File: src/rtl/im_boot_loader.sv
// Byte-stream program loader: parses SYNC,LEN,payload[,csum] frames, writes the payload into IM and holds the core until done.
// Optional checksum trailer and error state are enabled by defining IM_LOADER_CHECKSUM_EN.
module im_boot_loader #(
    parameter int                    IM_ADDR_W_m1 = 7,
    parameter int                    IM_DATA_W_m1 = 7,
    parameter logic [7:0]            SYNC_BYTE    = 8'hA5,
    parameter logic [IM_ADDR_W_m1:0] BASE_ADDR    = '0
) (
    input  logic                    clk,
    input  logic                    rst_n,
    input  logic [7:0]              s_data,
    input  logic                    s_valid,
    output logic                    s_ready,
    input  logic                    restart,
    output logic                    im_we,
    output logic [IM_ADDR_W_m1:0]   im_addr,
    output logic [IM_DATA_W_m1:0]   im_wdata,
    output logic                    cpu_hold,
    output logic                    done,
    output logic                    err
);

    localparam logic [IM_ADDR_W_m1:0] ADDR_ONE  = 1;
    localparam logic [8:0]            COUNT_ONE = 9'd1;

    typedef enum logic [2:0] {
        ST_IDLE,
        ST_LEN,
        ST_DATA,
`ifdef IM_LOADER_CHECKSUM_EN
        ST_CSUM,
        ST_ERR,
`endif
        ST_DONE
    } state_t;

    state_t                  state_q, state_d;
    logic [8:0]              count_q, count_d;
    logic [IM_ADDR_W_m1:0]   ptr_q, ptr_d;
    logic                    im_we_q, im_we_d;
    logic [IM_ADDR_W_m1:0]   im_addr_q, im_addr_d;
    logic [IM_DATA_W_m1:0]   im_wdata_q, im_wdata_d;
    logic [IM_DATA_W_m1:0]   byte_data;
    logic                    accept;
`ifdef IM_LOADER_CHECKSUM_EN
    logic [7:0]              sum_q, sum_d;
`endif

    // Stream bytes are truncated or zero-extended to the instruction width.
    generate
        if (IM_DATA_W_m1 < 8) begin : g_narrow
            assign byte_data = s_data[IM_DATA_W_m1:0];
        end else begin : g_wide
            assign byte_data = {{(IM_DATA_W_m1 - 7){1'b0}}, s_data};
        end
    endgenerate

    // restart has priority over a byte offered in the same cycle.
    always_comb begin
        s_ready = 1'b1;
        case (state_q)
            ST_DONE: s_ready = 1'b0;
`ifdef IM_LOADER_CHECKSUM_EN
            ST_ERR:  s_ready = ~restart;
`endif
            default: s_ready = 1'b1;
        endcase
    end

    assign accept = s_valid & s_ready;

    always_comb begin
        state_d    = state_q;
        count_d    = count_q;
        ptr_d      = ptr_q;
        im_we_d    = 1'b0;
        im_addr_d  = im_addr_q;
        im_wdata_d = im_wdata_q;
`ifdef IM_LOADER_CHECKSUM_EN
        sum_d      = sum_q;
`endif
        case (state_q)
            ST_IDLE: begin
                if (accept && s_data == SYNC_BYTE) begin
                    state_d = ST_LEN;
                end
            end
            ST_LEN: begin
                if (accept) begin
                    count_d = (s_data == 8'd0) ? 9'd256 : {1'b0, s_data};
                    ptr_d   = BASE_ADDR;
`ifdef IM_LOADER_CHECKSUM_EN
                    sum_d   = 8'd0;
`endif
                    state_d = ST_DATA;
                end
            end
            ST_DATA: begin
                if (accept) begin
                    im_we_d    = 1'b1;
                    im_addr_d  = ptr_q;
                    im_wdata_d = byte_data;
                    ptr_d      = ptr_q + ADDR_ONE;
                    count_d    = count_q - COUNT_ONE;
`ifdef IM_LOADER_CHECKSUM_EN
                    sum_d      = sum_q + s_data;
                    if (count_q == COUNT_ONE) begin
                        state_d = ST_CSUM;
                    end
`else
                    if (count_q == COUNT_ONE) begin
                        state_d = ST_DONE;
                    end
`endif
                end
            end
`ifdef IM_LOADER_CHECKSUM_EN
            ST_CSUM: begin
                if (accept) begin
                    state_d = (s_data == sum_q) ? ST_DONE : ST_ERR;
                end
            end
            ST_ERR: begin
                if (restart) begin
                    state_d = ST_IDLE;
                end else if (accept && s_data == SYNC_BYTE) begin
                    state_d = ST_LEN;
                end
            end
`endif
            ST_DONE: begin
                if (restart) begin
                    state_d = ST_IDLE;
                end
            end
            default: state_d = ST_IDLE;
        endcase
    end

    always_ff @(posedge clk or negedge rst_n) begin
        if (!rst_n) begin
            state_q    <= ST_IDLE;
            count_q    <= 9'd0;
            ptr_q      <= BASE_ADDR;
            im_we_q    <= 1'b0;
            im_addr_q  <= BASE_ADDR;
            im_wdata_q <= '0;
`ifdef IM_LOADER_CHECKSUM_EN
            sum_q      <= 8'd0;
`endif
        end else begin
            state_q    <= state_d;
            count_q    <= count_d;
            ptr_q      <= ptr_d;
            im_we_q    <= im_we_d;
            im_addr_q  <= im_addr_d;
            im_wdata_q <= im_wdata_d;
`ifdef IM_LOADER_CHECKSUM_EN
            sum_q      <= sum_d;
`endif
        end
    end

    // Hold drops on the same edge that registers the final write, so IM is updated before the first fetch.
    assign im_we    = im_we_q;
    assign im_addr  = im_addr_q;
    assign im_wdata = im_wdata_q;
    assign cpu_hold = (state_q != ST_DONE);
    assign done     = (state_q == ST_DONE);
`ifdef IM_LOADER_CHECKSUM_EN
    assign err      = (state_q == ST_ERR);
`else
    assign err      = 1'b0;
`endif

endmodule

File: config.mk
export PLATFORM = asap7
export DESIGN_NAME = im_boot_loader
export DESIGN_NICKNAME = d
export VERILOG_FILES = /design/src/rtl/im_boot_loader.sv
export SDC_FILE = /design/constraint.sdc
export NUM_CORES = 1
export LEC_CHECK = 0
export BUFFER_PORTS_ARGS = -buffer_cell BUFx4_ASAP7_75t_R
export CAP_MARGIN = 20
export CORE_MARGIN = 2
export CORE_UTILIZATION = 57
export CORNER = BC
export CTS_CLUSTER_SIZE = 40
export DETAILED_ROUTE_END_ITERATION = 8
export GPL_TIMING_DRIVEN = 0
export PLACE_DENSITY_LB_ADDON = 0.12
export RECOVER_POWER = 100
export SYNTH_ARGS = -nofsm -noshare
export SYNTH_HDL_FRONTEND = slang
export SYNTH_SLANG_ARGS = --single-unit
File: constraint.sdc
# times in ps, capacitances in fF
create_clock -name clk -period 220 [get_ports clk]
set_clock_uncertainty 5 [all_clocks]
set_input_delay 22 -clock clk [delete_from_list [all_inputs] [get_ports clk]]
set_output_delay 22 -clock clk [all_outputs]
set_load 2 [all_outputs]
Word level (Yosys, flattened, before mapping) --
Index checks and enable logic that the tools add are counted.
Operators by class: add/sub/neg operators 2, eq/ne operators 11, mux-type cells 16, bitwise logic cells 1, reductions and logical operators 7
Operators by type and width (number):
- $mux 9 | 3
- $pmux 9 s2 | 1
- $mux 8 | 2
- $pmux 8 s2 | 1
- $mux 3 | 5
- $pmux 3 s4 | 1
- $ne 2x2->1 const B | 5
- $eq 9x1->1 const B | 1
- $sub 9x1->9 const B | 1
- $add 8x1->8 const B | 1
- $eq 8x8->1 const B | 1
- $logic_not 8->1 | 1
- $eq 3x2->1 const B | 2
- $reduce_and 5->1 | 1
- $eq 3x1->1 const B | 1
- $logic_not 3->1 | 1
- $mux 1 | 3
- $ne 3x2->1 const B | 1
- $reduce_and 3->1 | 1
- $reduce_and 2->1 | 1
- $reduce_bool 2->1 | 1
- $and 1x1->1 | 1
- $logic_and 1x1->1 | 1
Word-level totals: bits in registers 37, input port bits 12, output and inout port bits 21, word-level logic and storage cells 43

Depth between registers and ports, before layout --
Gate-level depths: netlist of the first run.
depth after elaboration 6, depth in mapped cells 8, depth with buffers taken out 5

Least setup slack after synthesis of the first run --
OpenSTA, ideal clock, no wires.
path kind reg-to-reg, from register state_q[0], to register ptr_q[2], library setup time 14.8 ps, arrival time 152.5 ps, data required time 200.2 ps, slack 47.6 ps, cell stages (with the launch flop) 8, path buffers 2, period minus slack after synthesis 172.4 ps, cells stage by stage DFFASRHQNx1 BUFx6f INVx3 OR3x2 INVx2 BUFx6f AND2x4 AO32x2
On the way: longest elaborated chain between the ends 5, elaborated cells between the ends (all ways) 10, those cells by class 5 x eq/ne; 2 x mux; 1 x bitwise; 2 x reduce/logical
Ends and longest elaborated chain:
- start: declaration | line 37 | state_t state_q, state_d;
- start signal: assignment | line 152 | state_q <= state_d;
- $eq 3x2->1 | line 61 | case (state_q)
- $mux 1 | line 61
- $and 1x1->1 | line 70 | assign accept = s_valid & s_ready;
- $ne 2x2->1 (no line)
- $reduce_and 3->1 (no line)
- end signal: assignment | line 154 | ptr_q <= ptr_d;
- end: declaration | line 39 | logic [IM_ADDR_W_m1:0] ptr_q, ptr_d;
Several ways; a longest one is shown, not always the timed one. A chain may end at the register's enable or synchronous reset.

Final worst setup path of the first run --
Ends and elaborated chain as after synthesis.

==> flow_metrics.py, run 1 <==
metrics = {
    "hold_path": {
        "hold_start": "s_data[6]",
        "min_path_type": "input pin to flip-flop",
    },
    "sta": {
        "min_period_ps": 207,
        "worst_pin_slew_ps": 87.0,
        "max_slew_margin": 0.728,
        "setup_violations": 0,
        "slew_viol_final": 0,
        "rsz0062_at_grt": "no",
        "finalHoldViolCount": 0,
        "fmax_mhz": 4820,
        "setup_tns_ps": 0,
        "fin_crit_sh": 0.943,
        "finalWorstSetupSlack_ps": 12.6,
    },
    "routing": {
        "wl_m3_um": 303,
        "viasPerCell": 6.33,
        "routed.top_layer": "M5",
        "drt_iter0_drc": 30,
        "ant_nets": 0,
        "drc": 0,
        "vias": 2119,
        "dr.pass1.iters": 3,
        "wl_m2_um": 201,
        "wl_m4_um": 66,
        "wl_um": 587,
        "wl_per_cell_um": 1.75,
    },
    "final_layout": {
        "mostFrequentLayoutCells": "DFFASRHQNx1 (36), TIEHIx1 (36), INVx1 (34), BUFx4 (29), AO21x1 (25)",
        "n_antenna_cell": 0,
        "area_delta_synth_final_pct": 25.1,
        "design_area_um2": 36.1,
        "n_fill_cell": 261,
        "fin_nets": 296,
        "fin_util": 0.762,
        "drive_gt1_frac": 0.309,
    },
    "die": {
        "start_util": 0.609,
        "core-area_um2": 47.4,
        "num_rows": 25,
        "fp.dieH_um": 11.1,
        "die_w_um": 11.1,
        "io_pins": 33,
        "design.die.area_um2": 124,
    },
    "critical_path": {
        "worstPathRequired_ps": 240,
        "crit_start": "state_q[0]$_DFFE_PN0P_",
        "crit_end": "ptr_q[2]$_DFFE_PN0P_",
        "criticalPathCategory": "flip-flop to flip-flop",
        "critPathMaxFanout": 17,
        "arrival_ps": 227,
        "rrSetupSlack_ps": 13,
        "regToRegEndpoint": "ptr_q[2]$_DFFE_PN0P_",
        "r2r_cells": 7,
        "r2r-start": "state_q[0]$_DFFE_PN0P_",
        "startpoint_type": "flip-flop",
        "endpoint_kind": "flip-flop",
    },
    "cts": {
        "numClockSinks": 36,
        "h-tree-depth": 2,
        "cts_root_buffer": "BUFx2",
        "cts_tree": "built",
        "clock_latency_ps": 38,
        "clkTransAtPathRegs_ps": 25,
        "ctsResizeCount": 0,
        "numCtsBuffers": 5,
        "clockBufferDepth": 2,
    },
    "synth": {
        "synthesis.area_um2": 28.9,
        "postSynthCellCount": 206,
        "avgSynthCellArea_um2": 0.140,
        "ys_async_sr_fraction": 1.00,
        "yosysUniqueCellTypes": 39,
        "ys_ff_latch": 36,
        "ys.warnings.count": 1,
        "yosysSeqAreaShare": 0.473,
        "synthFlopType": "DFFASRHQNx1",
    },
    "place": {
        "gp_congestion": 0.552,
        "postPlaceCellArea_um2": 34.9,
        "io_buffers": 30,
        "dpl_worst_slack_ps": 38.7,
        "dp_hpwl_um": 444,
    },
    "status": {
        "status": "completed",
    },
    "power_and_ir_drop": {
        "leakagePower_nw": 17.8,
        "power_frac_clock": 0.197,
        "power.density_cell_area_nw_per_um2": 27200,
        "p_total_mw": 0.982,
        "p_sw_mw": 0.345,
        "combPwrFrac": 0.394,
        "intPower_mw": 0.637,
        "vdd_drop_max_mv": 5.93,
        "swShare": 0.351,
        "pwr-share-seq": 0.409,
    },
    "global_route": {
        "gr-total-overflow": 0,
        "grt_pass1_vias": 1975,
        "track_usage": 0.0602,
        "grt_max_degree": 28,
        "grt_first_pass_wirelength_um": 962,
    },
    "job": {
        "cap_violations": 0,
    },
}
==> layer usage <==
layer,up-vias,GRT usage
M1,811,-
M5,0,0.0150
M2,1129,0.129
M4,26,0.0208
M6,0,0
M3,153,0.126
M7,-,0
==> worst max-delay path, stage by stage, from the launching register on <==
cell and delay, ps:
DFFASRHQNx1 46, BUFx6f 21, INVx3 12, OR3x1 33
INVx2 9, BUFx2 24, AND2x2 21, AO32x2 20
==> cells in the mapped netlist (all sizes together) (3+ instances only) <==
cell,count,area share
INV,37,0.059
DFFASRHQN,36,0.47
AO21,26,0.079
NAND2,13,0.039
AND2,12,0.038
BUF,12,0.043
OA21,10,0.035
AND4,6,0.021
AO22,6,0.028
NOR2,6,0.018
OR3,6,0.019
AND3,4,0.012
AO32,4,0.017
OAI21,4,0.016
AOI21,3,0.012
AOI22,3,0.015
OR4,3,0.011
==> kinds of logic after synthesis <==
group | count (synthesis) | share of synthesized area
other | 2 | 0.00303
AOI/OAI and AO/OA | 63 | 0.237
DFF | 36 | 0.473
buffers and inverters | 49 | 0.102
and+or+nand+nor | 55 | 0.179
xor gates and xnor gates | 1 | 0.00556
==> worst min-delay path by stage <==
stage / to / slack (ps) / depth (start not counted)
floorplan: count_q[0]$_DFFE_PN0P_ / 0.1 / 0
global placement: state_q[1]$_DFFE_PN0P_ / 30 / 2
detailed placement: state_q[1]$_DFFE_PN0P_ / 30 / 2
CTS: im_wdata[6]$_DFFE_PN0P_ / 6 / 3
global route: im_wdata[6]$_DFFE_PN0P_ / 4 / 3
finish: im_wdata[6]$_DFFE_PN0P_ / 7 / 3
==> registers in the layout (all words and copies together), names as in the netlist <==
name / cells
count_q: 9
im_we: 1
im_addr: 8
ptr_q: 8
state_q: 2
im_wdata: 8
==> power groups by stage <==
stage          combinational (mW)  clock, mW  sequential [mW]
6_report                    0.387      0.194            0.402
4_1_cts                     0.395      0.194            0.401
2_1_floorplan               0.299          0            0.396
3_3_place_gp                0.388          0            0.406
5_1_grt                     0.405      0.204            0.407
3_5_place_dp                0.391          0            0.408
==> layout make-up <==
class                           count  area, µm²  share of cell area
Sequential cell                    36       13.6               0.378
Multi-Input combinational cell    119       12.1               0.335
Timing Repair Buffer               37       3.54              0.0981
Inverter                           37       1.68              0.0464
Tie cell                           37       1.62              0.0448
Tap cell                           50       1.46              0.0404
Buffer                             11       1.06              0.0295
Clock buffer                        8       1.01              0.0279
==> timing repair <==
| action | in CTS | in global routing |
|---|---|---|
| hold buffers | 7 | 0 |
| endpoints found under the setup margin | 0 | 1 |
| setup buffers | 0 | 0 |
| endpoints found under the hold margin | 39 | 0 |
==> through the flow <==
stage	hold slack [ps]	cells
CTS	6.43	336
global placement	29.6	321
floorplan	0.0965	241
finish	7.10	335
global route	4.27	335
detailed placement	29.5	321
No activity file was read; power rests on OpenSTA's default activity.
==> run 2, diff against run 1 <==
--- a/config.mk
+++ b/config.mk
@@ -14,7 +14,7 @@
 export DETAILED_ROUTE_END_ITERATION = 8
 export GPL_TIMING_DRIVEN = 0
 export PLACE_DENSITY_LB_ADDON = 0.12
-export RECOVER_POWER = 100
+export RECOVER_POWER = 50
 export SYNTH_ARGS = -nofsm -noshare
 export SYNTH_HDL_FRONTEND = slang
 export SYNTH_SLANG_ARGS = --single-unit
==> constraint.sdc (replaced) <==
# times in ps, capacitances in fF
create_clock -name clk -period 220 [get_ports clk]
set_clock_uncertainty 5 [all_clocks]
set_input_delay 55 -clock clk [delete_from_list [all_inputs] [get_ports clk]]
set_output_delay 55 -clock clk [all_outputs]
set_load 2 [all_outputs]
==> run 2 against run 1 <==
  * Worst hold slack gained 13 ps
  * Largest power group unchanged
  * Sequential power is essentially flat
  * Wire length shrank 1.0%
  * Critical path type is now flip-flop to output port
==> flow_metrics.py, run 2 (synthesis gave the netlist of run 1 again) <==
metrics = {
    "status": {
        "status": "completed",
    },
    "die": {
        "core-area_um2": 47.4,
        "io_pins": 33,
        "die_w_um": 11.1,
        "start_util": 0.609,
        "num_rows": 25,
        "design.die.area_um2": 124,
        "fp.dieH_um": 11.1,
    },
    "final_layout": {
        "n_antenna_cell": 0,
        "largest_reg_flops": 9,
        "fin_nets": 292,
        "final_cells": 331,
        "area_delta_synth_final_pct": 25.4,
        "mostFrequentLayoutCells": "DFFASRHQNx1 (36), TIEHIx1 (36), INVx1 (33), BUFx4 (29), AO21x1 (25)",
        "design_area_um2": 36.2,
        "regMostFlops": "count_q",
        "fin_util": 0.764,
        "drive_gt1_frac": 0.313,
    },
    "routing": {
        "ant_nets": 0,
        "viasPerCell": 6.44,
        "drt_iter0_drc": 47,
        "dr.pass1.iters": 4,
        "wl_um": 581,
        "wl_m2_um": 199,
        "wl_m4_um": 62,
        "vias": 2130,
        "wl_m3_um": 301,
        "wl_per_cell_um": 1.76,
        "routed.top_layer": "M5",
        "drc": 0,
    },
    "critical_path": {
        "endpoint_kind": "output port",
        "startpoint_type": "flip-flop",
        "arrival_ps": 153,
        "critPathMaxFanout": 3,
        "criticalPathCategory": "flip-flop to output port",
        "worstPathRequired_ps": 160,
    },
    "sta": {
        "finalWorstSetupSlack_ps": 7.10,
        "min_period_ps": 213,
        "setup_tns_ps": 0,
        "fin_crit_sh": 0.968,
        "finalHoldViolCount": 0,
        "hold_slack_ps": 19.9,
        "worst_pin_slew_ps": 122,
        "rsz0062_at_grt": "no",
        "max_slew_margin": 0.618,
        "slew_viol_final": 0,
        "setup_violations": 0,
        "fmax_mhz": 4700,
    },
    "place": {
        "dpl_worst_slack_ps": 14.5,
        "dp_cells": 321,
        "dp_hpwl_um": 444,
        "gp_congestion": 0.552,
        "io_buffers": 30,
        "postPlaceCellArea_um2": 34.9,
    },
    "cts": {
        "clkTransAtPathRegs_ps": 23,
        "cts_root_buffer": "BUFx2",
        "numCtsBuffers": 5,
        "clock_latency_ps": 38,
        "h-tree-depth": 2,
        "numClockSinks": 36,
        "clockBufferDepth": 2,
        "cts_tree": "built",
    },
    "hold_path": {
        "min_path_type": "input pin to flip-flop",
    },
    "global_route": {
        "grt_max_degree": 37,
        "gr-total-overflow": 0,
        "grt_first_pass_wirelength_um": 948,
        "grt_pass1_vias": 1944,
        "track_usage": 0.0595,
    },
    "power_and_ir_drop": {
        "leakagePower_nw": 18.4,
        "vdd_drop_max_mv": 5.96,
        "power.density_cell_area_nw_per_um2": 27400,
        "p_total_mw": 0.990,
    },
    "job": {
        "cap_violations": 0,
    },
}
## run 2: cell types whose count changed in the layout (fill, tap and decap cells not counted), sizes merged
| cell | delta |
|---|---|
| BUF | -4 |
## run 2: where the power goes
part	switching (mW)	total, mW	internal [mW]
Clock	0.0816	0.194	0.112
Sequential	0.0812	0.402	0.321
Combinational	0.184	0.394	0.210
## run 2: what timing repair did
item                                    CTS  global route
gates resized for setup                   1             2
setup buffers                             3             0
endpoints found under the setup margin    3             1
hold buffers                              0             0
## run 2: worst max-delay path, stage by stage, from the launching register on
cell and delay, ps:
DFFASRHQNx1 48, BUFx6f 17, NOR2x2 9, INVx1 8
BUFx2 14, BUFx4 18
## run 2: final timing paths
| kind | to | slack, ps | startpoint | depth (start not counted) |
|---|---|---|---|---|
| worst max-delay path | s_ready | 7 | state_q[1]$_DFFE_PN0P_ | 5 |
| worst min-delay path | state_q[1]$_DFFE_PN0P_ | 20 | restart | 2 |
| worst max register to register | ptr_q[6]$_DFFE_PN0P_ | 9 | state_q[0]$_DFFE_PN0P_ | 8 |
| worst min register to register | count_q[8]$_DFFE_PN0P_ | 35 | count_q[8]$_DFFE_PN0P_ | 1 |
| max in group asynchronous | count_q[2]$_DFFE_PN0P_ | 153 | rst_n | 1 |
| min in group asynchronous | im_we$_DFF_PN0_ | 25 | rst_n | 1 |
## run 2: cell type report
type	count	area, µm²
sequential	36	13.6
multi-input combinational	119	12.2
fill	257	11.2
timing repair buffer	33	3.32
inverter	37	1.69
tie	37	1.62
tap	50	1.46
buffer	11	1.21
clock buffer	8	1.01
## run 2: layer usage
| metal | GRT usage | up-vias |
|---|---|---|
| M1 | - | 803 |
| M2 | 0.128 | 1139 |
| M3 | 0.124 | 163 |
| M4 | 0.0204 | 25 |
| M5 | 0.0157 | 0 |
| M6 | 0 | 0 |
| M7 | 0 | - |
==> run 3, diff against run 2 <==
--- a/config.mk
+++ b/config.mk
@@ -5,10 +5,11 @@
 export SDC_FILE = /design/constraint.sdc
 export NUM_CORES = 1
 export LEC_CHECK = 0
+export ABC_AREA = 1
 export BUFFER_PORTS_ARGS = -buffer_cell BUFx4_ASAP7_75t_R
 export CAP_MARGIN = 20
 export CORE_MARGIN = 2
-export CORE_UTILIZATION = 57
+export CORE_UTILIZATION = 58
 export CORNER = BC
 export CTS_CLUSTER_SIZE = 40
 export DETAILED_ROUTE_END_ITERATION = 8
==> run 3 against run 2 <==
  * Via count is 0.75% higher
  * Fmax is 0.69% higher
  * Worst setup slack better by 1.5 ps
  * Non-clock buffer count is 1 higher
  * Cell area is 6.9% higher
  * First-iteration DRC count is 43% lower
  * Flip-flop and latch count stayed put
  * Critical endpoint unchanged
  * Largest power group is now combinational logic
  * Highest routed layer unchanged
==> flow_metrics.py, run 3 <==
metrics = {
    "cts": {
        "cts_tree": "built",
        "h-tree-depth": 2,
        "numCtsBuffers": 5,
        "clock_latency_ps": 39,
        "clockBufferDepth": 2,
        "numClockSinks": 36,
        "cts_root_buffer": "BUFx2",
        "clkTransAtPathRegs_ps": 23,
    },
    "die": {
        "die_w_um": 11.4,
        "core-area_um2": 51.6,
        "io_pins": 33,
        "fp.dieH_um": 11.4,
        "design.die.area_um2": 130,
        "num_rows": 26,
        "start_util": 0.616,
    },
    "synth": {
        "ys_ff_latch": 36,
        "synthXorXnorAreaFrac": 0.00505,
        "yosysTopAreaCellShare": 0.430,
        "synthTopCellsByCount": "NOR2x1 (44), INVx1 (38), DFFASRHQNx1 (36)",
        "yosysMostFrequentCell": "NOR2x1",
        "synthAdderAreaFrac": 0,
        "yosysUniqueCellTypes": 29,
        "ys.warnings.count": 1,
        "postSynthCellCount": 239,
        "synthFlopType": "DFFASRHQNx1",
        "yosys.area.top_type": "DFFASRHQNx1",
        "avgSynthCellArea_um2": 0.133,
        "synthSimpleGateAreaFrac": 0.262,
        "synthesis.area_um2": 31.8,
        "synth_comb_area_leader": "simple AND/OR/NAND/NOR gates",
        "synth-compound-area-share": 0.196,
        "yosys-top-cells-area": "DFFASRHQNx1 (43%), NOR2x1 (12%), AO21x1 (6.6%)",
        "ys_async_sr_fraction": 1.00,
        "yosysSeqAreaShare": 0.430,
    },
    "final_layout": {
        "layout_commonest_cell": "NOR2x1",
        "drive_gt1_frac": 0.239,
        "n_fill_cell": 267,
        "mostFrequentLayoutCells": "NOR2x1 (45), INVx1 (38), DFFASRHQNx1 (36), TIEHIx1 (36), BUFx4 (29)",
        "regMostFlops": "count_q",
        "largest_reg_flops": 9,
        "n_antenna_cell": 0,
        "fin_nets": 325,
        "area_delta_synth_final_pct": 21.8,
        "regArea_um2": 13.6,
        "multi_input_area_um2": 14.7,
    },
    "sta": {
        "finalWorstSetupSlack_ps": 8.55,
        "rsz0062_at_grt": "no",
        "max_slew_margin": 0.641,
        "slew_viol_final": 0,
        "finalHoldViolCount": 0,
        "min_period_ps": 211,
        "fin_crit_sh": 0.961,
        "worst_pin_slew_ps": 115,
        "setup_tns_ps": 0,
        "fmax_mhz": 4730,
        "hold_slack_ps": 26.8,
        "setup_violations": 0,
    },
    "place": {
        "dp_hpwl_um": 441,
        "dpl_worst_slack_ps": 27.5,
        "io_buffers": 30,
        "gp_congestion": 0.560,
    },
    "power_and_ir_drop": {
        "power_frac_clock": 0.107,
        "power.density_cell_area_nw_per_um2": 36900,
        "leakagePower_nw": 18.4,
        "combPwrFrac": 0.597,
        "intPower_mw": 0.795,
        "pwr-share-seq": 0.296,
        "p_sw_mw": 0.633,
        "swShare": 0.443,
        "vdd_drop_max_mv": 7.53,
    },
    "critical_path": {
        "r2r_cells": 7,
        "worstPathCellList": "BUFx6f > INVx2 > NAND2x2 > BUFx2 > BUFx4",
        "endpoint_kind": "output port",
        "crit_path_top_delay_cell": "DFFASRHQNx1",
        "arrival_ps": 151,
        "cpPeakStageDelay_ps": 46,
        "criticalPathCategory": "flip-flop to output port",
        "startpoint_type": "flip-flop",
        "critPathMaxFanout": 3,
        "worstPathRequired_ps": 160,
    },
    "routing": {
        "drt_iter0_drc": 27,
        "drc": 0,
        "ant_nets": 0,
        "wl_um": 561,
        "viasPerCell": 5.86,
        "vias": 2146,
        "dr.pass1.iters": 3,
        "wl_per_cell_um": 1.53,
    },
    "job": {
        "cap_violations": 0,
    },
    "global_route": {
        "track_usage": 0.0553,
        "gr-total-overflow": 0,
        "grt_max_degree": 37,
        "grt_pass1_vias": 1928,
        "grt_first_pass_wirelength_um": 913,
    },
    "hold_path": {
        "min_path_type": "input pin to async pin",
    },
    "status": {
        "status": "completed",
    },
}
-- run 3: cell count changes in the layout (fill, tap and decap cells not counted), sizes merged, moves of 4 or more --
cell,delta
OAI21,+8
AND2,-6
NOR2,+41
NAND2,+10
AOI21,+10
OA21,-6
INV,+5
NAND3,+4
AO22,-6
AND4,-6
OR3,-6
-- run 3: metal layers --
metal  vias to the layer above  part of all wire  routed length, µm  GRT usage
M7                           -                 0                  0          0
M6                           0                 0                  0          0
M5                           0             0.027                 15     0.0143
M4                          18              0.12                 67     0.0241
M3                         119              0.48                267      0.103
M2                        1161              0.38                211      0.128
M1                         848                 -                  -          -
-- run 3: metrics by stage --
stage	cells	total power [mW]	area (µm²)	utilization
after floorplan	274	1.11	33.3	-
after global placement	356	1.27	37.9	0.734
after detailed placement	356	1.28	37.9	0.734
after CTS	366	1.44	38.8	0.752
after global routing	366	1.48	38.7	0.750
final	366	1.43	38.7	0.750
-- run 3: area by class of cell --
type,count,area share
Buffer,13,0.0373
Clock buffer,7,0.0173
Clock inverter,1,0.00188
Inverter,41,0.0479
Multi-Input combinational cell,147,0.379
Sequential cell,36,0.353
Tap cell,52,0.0392
Tie cell,37,0.0418
Timing Repair Buffer,32,0.0829
-- run 3: cell families after synthesis --
group	Yosys count
DFF	36
xor gates and xnor gates	1
and+or+nand+nor	87
AOI/OAI and AO/OA	59
other	2
buffers and inverters	54
-- run 3: path summary, 6_finish.rpt --
check,slack [ps],endpoint,from
max,9,s_ready,state_q[0]$_DFFE_PN0P_
min,27,state_q[1]$_DFFE_PN0P_,rst_n
max reg2reg,19,im_addr[3]$_DFFE_PN0P_,state_q[0]$_DFFE_PN0P_
min reg2reg,35,im_addr[0]$_DFFE_PN0P_,im_addr[0]$_DFFE_PN0P_
max in group asynchronous,157,count_q[5]$_DFFE_PN0P_,rst_n
min in group clk,28,im_wdata[1]$_DFFE_PN0P_,s_data[1]
-- run 3: power by group through the flow --
stage	clock network [mW]	registers, mW	logic (mW)
after floorplan	0	0.426	0.682
after global placement	0	0.433	0.838
after detailed placement	0	0.435	0.844
after CTS	0.155	0.423	0.860
after global routing	0.162	0.429	0.890
final	0.153	0.423	0.851
-- run 3: timing repair --
item                                   in CTS  in global routing
resized for setup                           0                  1
pin swaps                                   0                  0
endpoints found under the hold margin       0                  0
setup buffers                               2                  0
hold buffers                                0                  0
setup endpoints to repair                   1                  1
-- run 3: critical path: cells and delay by family (launching register included) --
kind | cells | cell delay [ps]
and+or+nand+nor | 1 | 9
buffers and inverters | 4 | 58
DFF | 1 | 46
